**config.mk**
```make
export PLATFORM = ihp-sg13g2
export DESIGN_NAME = seq_alu
export DESIGN_NICKNAME = d
export VERILOG_FILES = /design/src/rtl/seq_alu_pkg.sv /design/src/rtl/seq_alu_iter.sv /design/src/rtl/seq_alu.sv
export SDC_FILE = /design/constraint.sdc
export NUM_CORES = 1
export LEC_CHECK = 0
export BUFFER_PORTS_ARGS = -buffer_cell sg13g2_buf_2
export CAP_MARGIN = 0
export CORE_AREA = 17 17 274 277
export CTS_BUF_LIST = sg13g2_buf_4 sg13g2_buf_8 sg13g2_buf_16
export DETAILED_ROUTE_END_ITERATION = 16
export DIE_AREA = 0 0 291 294
export PLACE_DENSITY = 0.87
export SLEW_MARGIN = 20
export SYNTH_ARGS = -nofsm -noshare
export SYNTH_HDL_FRONTEND = slang
export SYNTH_SLANG_ARGS = --single-unit
export TNS_END_PERCENT = 50
```
**constraint.sdc**
```tcl
create_clock -name clk -period 3.1 [get_ports clk]
set_clock_uncertainty 0.2 [all_clocks]
set_input_delay 0.31 -clock clk [delete_from_list [all_inputs] [get_ports clk]]
set_output_delay 0.31 -clock clk [all_outputs]
set_load 0.03 [all_outputs]
```
**src/rtl/seq_alu_pkg.sv**
```systemverilog
// Shared op codes, FSM state type and helpers for the sequential ALU.
package seq_alu_pkg;

    localparam logic [3:0] OP_AND  = 4'b0000;
    localparam logic [3:0] OP_OR   = 4'b0001;
    localparam logic [3:0] OP_ADD  = 4'b0010;
    localparam logic [3:0] OP_XOR  = 4'b0011;
    localparam logic [3:0] OP_NOR  = 4'b0100;
    localparam logic [3:0] OP_SRL  = 4'b0101;
    localparam logic [3:0] OP_SUB  = 4'b0110;
    localparam logic [3:0] OP_SLT  = 4'b0111;
    localparam logic [3:0] OP_MULU = 4'b1000;
    localparam logic [3:0] OP_DIVU = 4'b1001;

    typedef enum logic [1:0] {
        IDLE = 2'd0,
        BUSY = 2'd1,
        DONE = 2'd2
    } state_t;

    // True for the ops that run on the iterative datapath.
    function automatic logic is_iter_op(input logic [3:0] op);
        return (op == OP_MULU) || (op == OP_DIVU);
    endfunction

endpackage

```
**src/rtl/seq_alu_iter.sv**
```systemverilog
// Iterative shift-add multiplier / restoring divider sharing one adder.
// hi/lo hold {partial product, multiplier} or {remainder, quotient}.
module seq_alu_iter
    import seq_alu_pkg::*;
#(
    parameter int WIDTH = 32
) (
    input  logic             clk,
    input  logic             rst_n,
    input  logic             start,
    input  logic             is_div,
    input  logic [WIDTH-1:0] a,
    input  logic [WIDTH-1:0] b,
    output logic             busy,
    output logic             done,
    output logic [WIDTH-1:0] hi_nxt,
    output logic [WIDTH-1:0] lo_nxt
);

    localparam int CW = $clog2(WIDTH);

    logic [WIDTH-1:0] hi;
    logic [WIDTH-1:0] lo;
    logic [WIDTH-1:0] opnd;
    logic             div_q;
    logic [CW-1:0]    count;

    logic [WIDTH:0]   op_x;
    logic [WIDTH:0]   op_y;
    logic [WIDTH+1:0] add;

    assign done = busy && (count == CW'(WIDTH - 1));

    // One iteration: multiply adds the multiplicand and shifts right; divide
    // shifts left and subtracts the divisor, restoring on borrow. The divide
    // subtract is the same adder fed with the inverted divisor and carry-in.
    always_comb begin
        op_x   = div_q ? {hi, lo[WIDTH-1]} : {1'b0, hi};
        op_y   = div_q ? ~{1'b0, opnd} : {1'b0, opnd};
        add    = {1'b0, op_x} + {1'b0, op_y} + {{(WIDTH+1){1'b0}}, div_q};
        hi_nxt = {1'b0, hi[WIDTH-1:1]};
        lo_nxt = {hi[0], lo[WIDTH-1:1]};
        if (div_q) begin
            if (add[WIDTH+1]) begin
                hi_nxt = add[WIDTH-1:0];
                lo_nxt = {lo[WIDTH-2:0], 1'b1};
            end else begin
                hi_nxt = op_x[WIDTH-1:0];
                lo_nxt = {lo[WIDTH-2:0], 1'b0};
            end
        end else if (lo[0]) begin
            hi_nxt = add[WIDTH:1];
            lo_nxt = {add[0], lo[WIDTH-1:1]};
        end
    end

    // Operand load on start, then WIDTH iterations with the cycle counter.
    always_ff @(posedge clk or negedge rst_n) begin
        if (!rst_n) begin
            hi    <= '0;
            lo    <= '0;
            opnd  <= '0;
            div_q <= 1'b0;
            busy  <= 1'b0;
            count <= '0;
        end else if (start) begin
            hi    <= '0;
            lo    <= is_div ? a : b;
            opnd  <= is_div ? b : a;
            div_q <= is_div;
            busy  <= 1'b1;
            count <= '0;
        end else if (busy) begin
            hi    <= hi_nxt;
            lo    <= lo_nxt;
            count <= count + 1'b1;
            if (done) begin
                busy <= 1'b0;
            end
        end
    end

endmodule

```
**src/rtl/seq_alu.sv**
```systemverilog
// Handshaked ALU: single-cycle logic/arith ops plus iterative MULU/DIVU,
// with registered results held until the consumer accepts them.
module seq_alu
    import seq_alu_pkg::*;
#(
    parameter int WIDTH = 32
) (
    input  logic             clk,
    input  logic             rst_n,
    input  logic             in_valid,
    output logic             in_ready,
    input  logic [3:0]       ALU_operation,
    input  logic [WIDTH-1:0] A,
    input  logic [WIDTH-1:0] B,
    output logic             out_valid,
    input  logic             out_ready,
    output logic [WIDTH-1:0] res,
    output logic [WIDTH-1:0] res_hi,
    output logic             Co,
    output logic             zero,
    output logic             overflow
);

    localparam int SHW = $clog2(WIDTH);

    state_t state_q, state_d;

    logic             accept;
    logic             iter_req;
    logic             iter_busy;
    logic             iter_done;
    logic [WIDTH-1:0] iter_hi;
    logic [WIDTH-1:0] iter_lo;
    logic             is_div_q;
    logic             div_zero_q;

    logic [WIDTH-1:0] b_add;
    logic [WIDTH:0]   add_ext;
    logic [WIDTH-1:0] core_res;
    logic             core_co;
    logic             core_ovf;
    logic             core_zero;

    assign accept   = in_valid && in_ready;
    assign iter_req = is_iter_op(ALU_operation);

    seq_alu_iter #(.WIDTH(WIDTH)) u_iter (
        .clk    (clk),
        .rst_n  (rst_n),
        .start  (accept && iter_req),
        .is_div (ALU_operation == OP_DIVU),
        .a      (A),
        .b      (B),
        .busy   (iter_busy),
        .done   (iter_done),
        .hi_nxt (iter_hi),
        .lo_nxt (iter_lo)
    );

    // Single-cycle core evaluated on the live inputs; its result is captured
    // into the output registers on the accept edge.
    always_comb begin
        core_res = '0;
        core_co  = 1'b0;
        core_ovf = 1'b0;
        b_add    = (ALU_operation == OP_SUB) ? ~B : B;
        add_ext  = {1'b0, A} + {1'b0, b_add} + {{WIDTH{1'b0}}, (ALU_operation == OP_SUB)};
        case (ALU_operation)
            OP_AND: core_res = A & B;
            OP_OR:  core_res = A | B;
            OP_XOR: core_res = A ^ B;
            OP_NOR: core_res = ~(A | B);
            OP_SRL: core_res = A >> B[SHW-1:0];
            OP_SLT: core_res = {{(WIDTH-1){1'b0}}, ($signed(A) < $signed(B))};
            OP_ADD, OP_SUB: begin
                core_res = add_ext[WIDTH-1:0];
                core_co  = add_ext[WIDTH];
                core_ovf = (A[WIDTH-1] == b_add[WIDTH-1]) &&
                           (add_ext[WIDTH-1] != A[WIDTH-1]);
            end
            default: core_res = '0;
        endcase
        core_zero = (core_res == '0);
    end

    // State register.
    always_ff @(posedge clk or negedge rst_n) begin
        if (!rst_n) begin
            state_q <= IDLE;
        end else begin
            state_q <= state_d;
        end
    end

    // Next-state and handshake outputs.
    always_comb begin
        state_d   = state_q;
        in_ready  = 1'b0;
        out_valid = 1'b0;
        case (state_q)
            IDLE: begin
                in_ready = rst_n;
                if (accept) begin
                    state_d = iter_req ? BUSY : DONE;
                end
            end
            BUSY: begin
                if (iter_done) begin
                    state_d = DONE;
                end
            end
            DONE: begin
                out_valid = 1'b1;
                if (out_ready) begin
                    state_d = IDLE;
                end
            end
            default: state_d = IDLE;
        endcase
    end

    // Op attributes latched at accept for the iterative result flags.
    always_ff @(posedge clk or negedge rst_n) begin
        if (!rst_n) begin
            is_div_q   <= 1'b0;
            div_zero_q <= 1'b0;
        end else if (accept) begin
            is_div_q   <= (ALU_operation == OP_DIVU);
            div_zero_q <= (B == '0);
        end
    end

    // Output registers: loaded at accept for single-cycle ops, on the last
    // iteration for MULU/DIVU, otherwise held.
    always_ff @(posedge clk or negedge rst_n) begin
        if (!rst_n) begin
            res      <= '0;
            res_hi   <= '0;
            Co       <= 1'b0;
            zero     <= 1'b0;
            overflow <= 1'b0;
        end else if (accept && !iter_req) begin
            res      <= core_res;
            res_hi   <= '0;
            Co       <= core_co;
            zero     <= core_zero;
            overflow <= core_ovf;
        end else if (iter_busy && iter_done) begin
            res      <= iter_lo;
            res_hi   <= iter_hi;
            Co       <= 1'b0;
            zero     <= is_div_q ? (iter_lo == '0) : ({iter_hi, iter_lo} == '0);
            overflow <= is_div_q && div_zero_q;
        end
    end

endmodule

```
==> metrics.cfg, run 1 <==
[outcome]
status = finished, violations left
violations = fanout limit, setup timing

[synthesis]
avgSynthCellArea_um2 = 11.7
yosys_most_used_dff = dfrbpq_1
yosysMostFrequentCell = o21ai_1
syn_inst = 3232
ys_ff_latch = 174
ys_seq_area_share_pct = 22.5
ys_warn_count = 1
ys_types = 37
yosysTopAreaCell = dfrbpq_1
synth_area_leaders = dfrbpq_1 23%, o21ai_1 9.7%, a21oi_1 8.1%
synth_nets = 3304
netlist_area_um2 = 37900
synthTopCellsByCount = 405 x o21ai_1, 400 x nand2_1, 359 x nor2_1
yosys.area.top_type_share_pct = 22.5

[sta]
fin_setup_tns_ps = -3510
setup_viol = 18
worst_slew_pin_slew_ps = 560
hold_ws_ps = 49.5
layout_min_cycle_time_ps = 3910
fmax_ghz = 0.256
post-route-period-util_pct = 126
slew_headroom_pct = 77.7
drv_fanout = 1
rsz0062_at_grt = true
hold_viol = 0
fin_ws_ps = -807
slew_viol_final = 0

[drt]
vias_per_cell = 7.01
num_vias = 29300
wl_metal4_um = 24200
drt-initial-drc-count = 3601
wl_metal2_um = 51300
dr.pass1.iters = 8
ant_nets = 0
remaining_drc_errors = 0
wl_um = 125000
routedWlPerCell_um = 29.8
routed-wl-metal3_um = 48400

[worst_hold_path]
min_from = out_ready
min_path_type = in2reg
hold_depth = 4
worstHoldEndpoint = state_q[1]$_DFFE_PN0P_

[grt]
grt_overflow = 0
grt_pass1_vias = 26000
grt_max_degree = 17
antenna_found_initial = 0
grtUsageTotal_pct = 17.9
grt_pass1_wl_um = 181000

[die]
rows = 68
die-area_um2 = 85600
initial_utilization_pct = 57.5
die_w_um = 291
ios = 141
tap_cells = 0
core_um2 = 65900
die_h_um = 294

[final_layout]
drive_gt1_share_pct = 9.76
fill_cells = 2954
diodes = 0
multi_input_area_um2 = 25700
finish.utilization_pct = 71.4
seq_area_um2 = 8530
nets = 4240
areaGrowthSynthToFinish_pct = 24.2

[clock_network]
htreeDepth = 5
clockRootBuffer = buf_8
max-clock-path-buffers = 3
cts_tree = built
clock-sinks = 174
numCtsBuffers = 49
clk_pin_slew_worst_paths_ps = 30
clock_latency_ps = 380
cts_hold_buf = 0

[run]
cap_violations = 0

[pwr]
power-per-cell-area_nw_per_um2 = 373
p_leak_nw = 1550
vdd_drop_max_mv = 16.7
power_w = 0.0176

[place]
portBuffers = 140
gp_congestion = 0.601
post-place-ws_ps = -656
hpwl_um = 91300

[critical_path]
crit_required_ps = 3160
cp.arrival_ps = 3970
reg2reg_to = zero$_DFFE_PN0P_
crit_type = reg2reg
start_kind = flip-flop
r2r_setup_slack_ps = -810
reg2regPathDepth = 26
critPathMaxFanout = 7
timing.rr.start = u_iter.div_q$_DFFE_PN0P_
end_kind = flip-flop

-- report_power, final --
part           switching, W  total (W)  internal, W
Combinational       0.00615     0.0104      0.00425
Sequential         0.000613    0.00480      0.00419
Clock              0.000809    0.00236      0.00155
Total               0.00757     0.0176      0.00998
-- worst max-delay path by stage --
stage / from / to / slack, ps / cells past startpoint
global route: u_iter.div_q$_DFFE_PN0P_ / zero$_DFFE_PN0P_ / -910 / 26
CTS: u_iter.div_q$_DFFE_PN0P_ / zero$_DFFE_PN0P_ / -380 / 24
floorplan: ALU_operation[0] / zero$_DFFE_PN0P_ / -90 / 26
global placement: ALU_operation[0] / zero$_DFFE_PN0P_ / -460 / 22
finish: u_iter.div_q$_DFFE_PN0P_ / zero$_DFFE_PN0P_ / -810 / 26
detailed placement: ALU_operation[3] / zero$_DFFE_PN0P_ / -660 / 24
-- worst max-delay path, stage by stage (launching register included) --
cell and delay (ps):
dfrbpq_2 210, buf_8 100, nand2_1 80, o21ai_1 120, a221oi_1 60, buf_2 110
a221oi_1 210, nand3b_1 130, nand3b_1 150, a21o_1 150, o21ai_1 150, nand3_1 110
buf_2 120, nand2_2 50, buf_2 100, buf_8 80, nor2_2 40, xnor2_1 150
o21ai_1 200, or4_1 270, nor4_2 110, nand4_1 190, nor4_1 160, buf_2 130
nand4_1 220, buf_2 140, nand4_1 40
-- metal layers --
| metal | up-vias | part of all wire (%) | global-route usage [%] |
|---|---|---|---|
| Metal1 | 13000 | - | - |
| Metal2 | 13000 | 41 | 43.8 |
| Metal3 | 3155 | 39 | 24.9 |
| Metal4 | 118 | 19 | 5.75 |
| Metal5 | - | 0.58 | 0 |
-- registers in the layout (all words and copies together) (netlist names) --
register and count:
res 32, res_hi 32, u_iter.hi 32, u_iter.lo 32
u_iter.opnd 32, u_iter.count 5, state_q 2, Co 1
div_zero_q 1, is_div_q 1, overflow 1, u_iter.busy 1
u_iter.div_q 1, zero 1
-- final cells by class --
class	count	share of cell area (%)
multi-input cells	2560	54.7
repair buffers	1271	22.4
flip-flops and latches	174	18.2
clock buffers	49	3.20
inverters	112	1.33
clock inverters	14	0.162
-- placed cells by master, fill, tap and decap left out, drive strengths merged, types with 72 or more instances in the layout --
cell / n
nor2: 360
inv: 126
o21ai: 405
dfrbpq: 174
mux2: 150
xnor2: 186
a221oi: 72
nand2b: 76
buf: 1320
nand2: 400
and2: 87
a21oi: 340
nand3: 86
a22oi: 74
-- stage by stage --
step	instance area, um^2	std cells
2_1_floorplan	37900	3232
3_3_place_gp	44400	4064
3_5_place_dp	44400	4065
4_1_cts	46500	4158
5_1_grt	47000	4180
6_report	47000	4180
-- what timing repair did --
action,in CTS,in global routing
endpoints found under the setup margin,15,24
gates cloned,0,0
pin swaps,47,70
setup buffers,34,31
resized for setup,45,70
-- cells by family after synthesis --
kind of cell	Yosys count	share of synthesized area, %
AO/OA/AOI/OAI	930	24.1
XOR/XNOR	228	8.74
buffers and inverters	498	10.2
flip-flops	174	22.5
multiplexers	150	7.19
AND/OR/NAND/NOR	1252	27.3
No activity file was read; power rests on OpenSTA's default activity.
==> run 2, diff against run 1 <==
--- a/config.mk
+++ b/config.mk
@@ -11,7 +11,7 @@
 export CTS_BUF_LIST = sg13g2_buf_4 sg13g2_buf_8 sg13g2_buf_16
 export DETAILED_ROUTE_END_ITERATION = 16
 export DIE_AREA = 0 0 291 294
-export PLACE_DENSITY = 0.87
+export PLACE_DENSITY = 0.84
 export SLEW_MARGIN = 20
 export SYNTH_ARGS = -nofsm -noshare
 export SYNTH_HDL_FRONTEND = slang
==> run 2 against run 1 <==
Against the previous run: the run still ends with fanout limit, setup timing unresolved; worst setup slack gained 260 ps; sequential power is 1% lower; critical endpoint unchanged; via count fell by 1.5%; wire length down 3.1%; clock power hardly changed; critical path depth down 3; largest power group unchanged; highest routed layer unchanged; sequential share of layout area up 0.20 points; non-clock buffer count decreased by 14.
==> metrics.cfg, run 2 (same netlist as run 1, synthesis figures left out) <==
[final_layout]
layout_common_cells = 996 x buf_1, 405 x o21ai_1, 393 x nand2_1
final_common_cell = buf_1
areaGrowthSynthToFinish_pct = 22.8
stdcell_count = 4167
nets = 4226
seq_area_um2 = 8530
drive_gt1_share_pct = 9.00
multi_input_area_um2 = 25700
fill_cells = 2992

[die]
core_um2 = 65900
die_w_um = 291
die-area_um2 = 85600
initial_utilization_pct = 57.5
ios = 141
die_h_um = 294
rows = 68
tap_cells = 0

[drt]
drt-initial-drc-count = 3890
dr.pass1.iters = 6
wl_metal4_um = 22400
vias_per_cell = 6.93
remaining_drc_errors = 0
ant_nets = 0
routed-wl-metal3_um = 46700
wl_metal2_um = 51200
routedWlPerCell_um = 29.0
wl_um = 121000
num_vias = 28900

[pwr]
clock_power_share_pct = 13.7
seqPwrFrac_pct = 28.1
vdd_drop_max_mv = 13.2
power_w = 0.0169
p_leak_nw = 1560
p_sw_w = 0.00705
power-per-cell-area_nw_per_um2 = 364
combPwrFrac_pct = 58.2
internal-power_w = 0.00987
p_sw_share_pct = 41.7

[place]
dp.cells = 4027
portBuffers = 140
hpwl_um = 94900
gp_congestion = 0.641

[sta]
rsz0062_at_grt = true
worst_slew_pin_slew_ps = 564
slew_headroom_pct = 77.5
slew_viol_final = 0
post-route-period-util_pct = 118
drv_fanout = 1
fin_setup_tns_ps = -2740
fin_ws_ps = -545
fmax_ghz = 0.274
setup_viol = 16
layout_min_cycle_time_ps = 3650
hold_viol = 0

[outcome]
status = finished, violations left
violations = fanout limit, setup timing

[clock_network]
numCtsBuffers = 49
cts_tree = built
clock_latency_ps = 380
cts_hold_buf = 0
clock-sinks = 174
htreeDepth = 5
max-clock-path-buffers = 3
clk_pin_slew_worst_paths_ps = 30
clockRootBuffer = buf_8

[grt]
grtUsageTotal_pct = 17.5
grt_overflow = 0
antenna_found_initial = 1
grt_pass1_vias = 25500
grt_max_degree = 17
grt_pass1_wl_um = 177000

[run]
cap_violations = 0

[critical_path]
crit_type = reg2reg
cp.arrival_ps = 3690
critPathMaxFanout = 7
start_kind = flip-flop
crit_required_ps = 3150
end_kind = flip-flop

[worst_hold_path]
min_path_type = in2reg

run 2: worst paths after layout:
| path | start | endpoint | slack [ps] | cells after the start |
|---|---|---|---|---|
| min reg2reg | res_hi[26]$_DFFE_PN0P_ | res_hi[26]$_DFFE_PN0P_ | 110 | 2 |
| min in group asynchronous | rst_n | state_q[0]$_DFFE_PN0P_ | 130 | 2 |
| min | B[30] | u_iter.lo[30]$_DFFE_PN0P_ | 60 | 3 |
| max in group asynchronous | rst_n | u_iter.hi[26]$_DFFE_PN0P_ | 1170 | 8 |
| max | u_iter.div_q$_DFFE_PN0P_ | zero$_DFFE_PN0P_ | -550 | 23 |
| max reg2reg | u_iter.div_q$_DFFE_PN0P_ | zero$_DFFE_PN0P_ | -550 | 23 |
run 2: what timing repair did:
action	in CTS	in global routing
pin swaps	49	46
gates resized for setup	34	58
setup buffers	50	37
endpoints found under the setup margin	14	29
run 2: stage by stage:
stage	cell area (um^2)	hold slack (ps)	util [%]	setup WS [ps]
finish	46500	60.2	70.6	-545
global route	46500	12.1	70.6	-777
global placement	43900	87.7	66.6	-517
floorplan	37900	88.4	-	-93.8
detailed placement	43900	91.9	66.6	-632
CTS	46000	34.0	69.8	-366
run 2: per-layer routing:
metal   GRT usage, %  vias to the layer above  part of all wire (%)
Metal5             0                        -                  0.45
Metal3          24.0                     2951                    39
Metal1             -                    12900                     -
Metal4          5.19                      110                    19
Metal2          43.7                    12900                    42
run 2: worst max-delay path, stage by stage, from the launching register on:
cell and delay [ps]:
dfrbpq_2 220, buf_8 100, nand3_1 100, a221oi_1 180
o21ai_1 120, o21ai_1 140, buf_2 130, o21ai_1 100
and4_2 130, o21ai_1 140, nand3_1 230, and2_2 170
buf_8 100, buf_1 80, mux2_1 120, nand2_1 40
o21ai_1 70, nor4_1 170, and4_1 230, nand4_1 210
nor4_2 160, nand4_1 210, buf_4 140, nand4_1 40
run 2: power groups by stage:
stage,registers (W),logic [W],clock network [W]
finish,0.00475,0.00985,0.00233
global route,0.00482,0.0106,0.00242
CTS,0.00473,0.00913,0.00231
detailed placement,0.00473,0.00881,0
global placement,0.00471,0.00841,0
floorplan,0.00455,0.00583,0
run 2: cell type report:
class	count	area share (%)
Antenna cell	1	0.0117
Clock buffer	49	3.23
Clock inverter	14	0.164
Inverter	112	1.32
Multi-Input combinational cell	2560	55.2
Sequential cell	174	18.4
Timing Repair Buffer	1257	21.7
==> run 3, diff against run 2 <==
==> constraint.sdc (replaced) <==
create_clock -name clk -period 3.1 [get_ports clk]
set_clock_uncertainty 0.2 [all_clocks]
set_input_delay 0.155 -clock clk [delete_from_list [all_inputs] [get_ports clk]]
set_output_delay 0.155 -clock clk [all_outputs]
set_load 0.03 [all_outputs]
==> run 3 against run 2 <==
Against the previous run: the run still ends with fanout limit, setup timing unresolved; register-to-register slack better by 170 ps; fmax is 5.0% higher; final cell count is 0.48% lower; sequential share of layout area hardly changed; flip-flop and latch count stayed put; critical endpoint unchanged.
==> metrics.cfg, run 3 (same netlist as run 1, synthesis figures left out) <==
[die]
rows = 68
core_um2 = 65900
die-area_um2 = 85600
ios = 141
initial_utilization_pct = 57.5
die_h_um = 294
die_w_um = 291
tap_cells = 0

[place]
portBuffers = 140
post-place-ws_ps = -661
hpwl_um = 95900
gp_congestion = 0.594

[drt]
num_vias = 28600
vias_per_cell = 6.90
remaining_drc_errors = 0
ant_nets = 0
drt-initial-drc-count = 3548
wl_um = 119000
routedWlPerCell_um = 28.7
dr.pass1.iters = 6

[sta]
rsz0062_at_grt = true
layout_min_cycle_time_ps = 3470
fmax_ghz = 0.288
setup_viol = 13
drv_fanout = 1
slew_headroom_pct = 82.7
slew_viol_final = 0
worst_slew_pin_slew_ps = 433
fin_ws_ps = -371
hold_viol = 0
post-route-period-util_pct = 112

[grt]
grt_pass1_vias = 25400
grt_overflow = 0
antenna_found_initial = 1
grtUsageTotal_pct = 17.3
grt_pass1_wl_um = 176000
grt_max_degree = 17

[critical_path]
reg2reg_to = zero$_DFFE_PN0P_
cpPeakStageDelay_ps = 270
critPathMaxFanout = 3
crit_type = reg2reg
crit_path_start = u_iter.hi[3]$_DFFE_PN0P_
slowest_stage = nand4_1
crit_required_ps = 3140
cpMostUsedCell = o21ai_1
r2r_setup_slack_ps = -370
start_kind = flip-flop
reg2regPathDepth = 21
cp.arrival_ps = 3510
endpoint = zero$_DFFE_PN0P_
timing.rr.start = u_iter.hi[3]$_DFFE_PN0P_
end_kind = flip-flop
cp_cell_sequence = inv_1 > a221oi_1 > a22oi_1 > o21ai_1 > o21ai_1 > buf_1 > a21o_1 > a21o_1 > a21oi_2 > o21ai_1 > a21oi_2 > buf_1 > o21ai_1 > o21ai_1 > xnor2_1 > nand2_1 > xnor2_1 > a21oi_1 > nor2_1 > nand4_1 > nand4_1

[clock_network]
clock_latency_ps = 390
clock-sinks = 174
cts_tree = built
clockRootBuffer = buf_8
clk_pin_slew_worst_paths_ps = 30
htreeDepth = 5
max-clock-path-buffers = 3
numCtsBuffers = 49

[pwr]
p_leak_nw = 1560
vdd_drop_max_mv = 12.3
p_sw_share_pct = 41.9
power-per-cell-area_nw_per_um2 = 364
p_sw_w = 0.00709
internal-power_w = 0.00984
clock_power_share_pct = 13.7
combPwrFrac_pct = 58.0
power_w = 0.0169
seqPwrFrac_pct = 28.3

[final_layout]
areaGrowthSynthToFinish_pct = 22.9
drive_gt1_share_pct = 9.26
final_common_cell = buf_1
fill_cells = 3006
layout_common_cells = 959 x buf_1, 405 x o21ai_1, 397 x nand2_1
diodes = 0
nets = 4207
finish.utilization_pct = 70.6

[worst_hold_path]
min_path_type = in2reg
hold_depth = 4

[outcome]
status = finished, violations left
violations = fanout limit, setup timing

[run]
cap_violations = 0

[run 3: metal layers]
| layer | GRT usage [%] | vias up | wire, um |
|---|---|---|---|
| Metal1 | - | 12900 | - |
| Metal2 | 43.6 | 12700 | 50800 |
| Metal3 | 23.7 | 2867 | 46200 |
| Metal4 | 4.56 | 89 | 21500 |
| Metal5 | 0.0240 | - | 437 |
[run 3: final cells by class]
class,instances,area [um^2],area share (%)
clock inverters,14,76.2,0.164
repair buffers,1238,10100,21.6
inverters,112,613,1.32
flip-flops and latches,174,8540,18.4
multi-input cells,2560,25700,55.3
clock buffers,49,1500,3.23
[run 3: worst min path at each step]
| stage | startpoint | end | slack (ps) |
|---|---|---|---|
| after floorplan | rst_n | Co$_DFFE_PN0P_ | 50 |
| after global placement | Co$_DFFE_PN0P_ | Co$_DFFE_PN0P_ | 90 |
| after detailed placement | res_hi[29]$_DFFE_PN0P_ | res_hi[29]$_DFFE_PN0P_ | 90 |
| after CTS | A[30] | u_iter.opnd[30]$_DFFE_PN0P_ | 0.2 |
| after global routing | ALU_operation[0] | u_iter.opnd[5]$_DFFE_PN0P_ | -0.2 |
| final | A[28] | u_iter.opnd[28]$_DFFE_PN0P_ | 20 |
[run 3: power groups by stage]
stage | Clock [W] | Sequential (W) | Combinational [W]
2_1_floorplan | 0 | 0.00455 | 0.00582
3_3_place_gp | 0 | 0.00473 | 0.00858
3_5_place_dp | 0 | 0.00476 | 0.00898
4_1_cts | 0.00230 | 0.00476 | 0.00923
5_1_grt | 0.00241 | 0.00485 | 0.0105
6_report | 0.00232 | 0.00478 | 0.00983
[run 3: what timing repair did]
item,in CTS,in global routing
endpoints found under the hold margin,13,0
hold buffers,10,0
endpoints found under the setup margin,15,20
pin swaps,43,91
setup buffers,33,31
gates resized for setup,35,64
[run 3: per-stage QoR]
stage / TNS [ps] / cells / instance area [um^2] / hold slack (ps)
2_1_floorplan: 0 / 3232 / 37900 / 52.0
3_3_place_gp: -2990 / 4022 / 43900 / 85.1
3_5_place_dp: -4540 / 4022 / 43900 / 89.6
4_1_cts: -163 / 4127 / 46000 / 0.160
5_1_grt: -4780 / 4147 / 46500 / -0.205
6_report: -1510 / 4147 / 46500 / 20.2
[run 3: critical path, delay by kind of cell (launching register included)]
family                    cells  cell delay, ps
AOI/OAI and AO/OA            12            1610
and+or+nand+nor               4             670
DFF                           1             230
xor gates and xnor gates      2             320
buffers and inverters         3             310
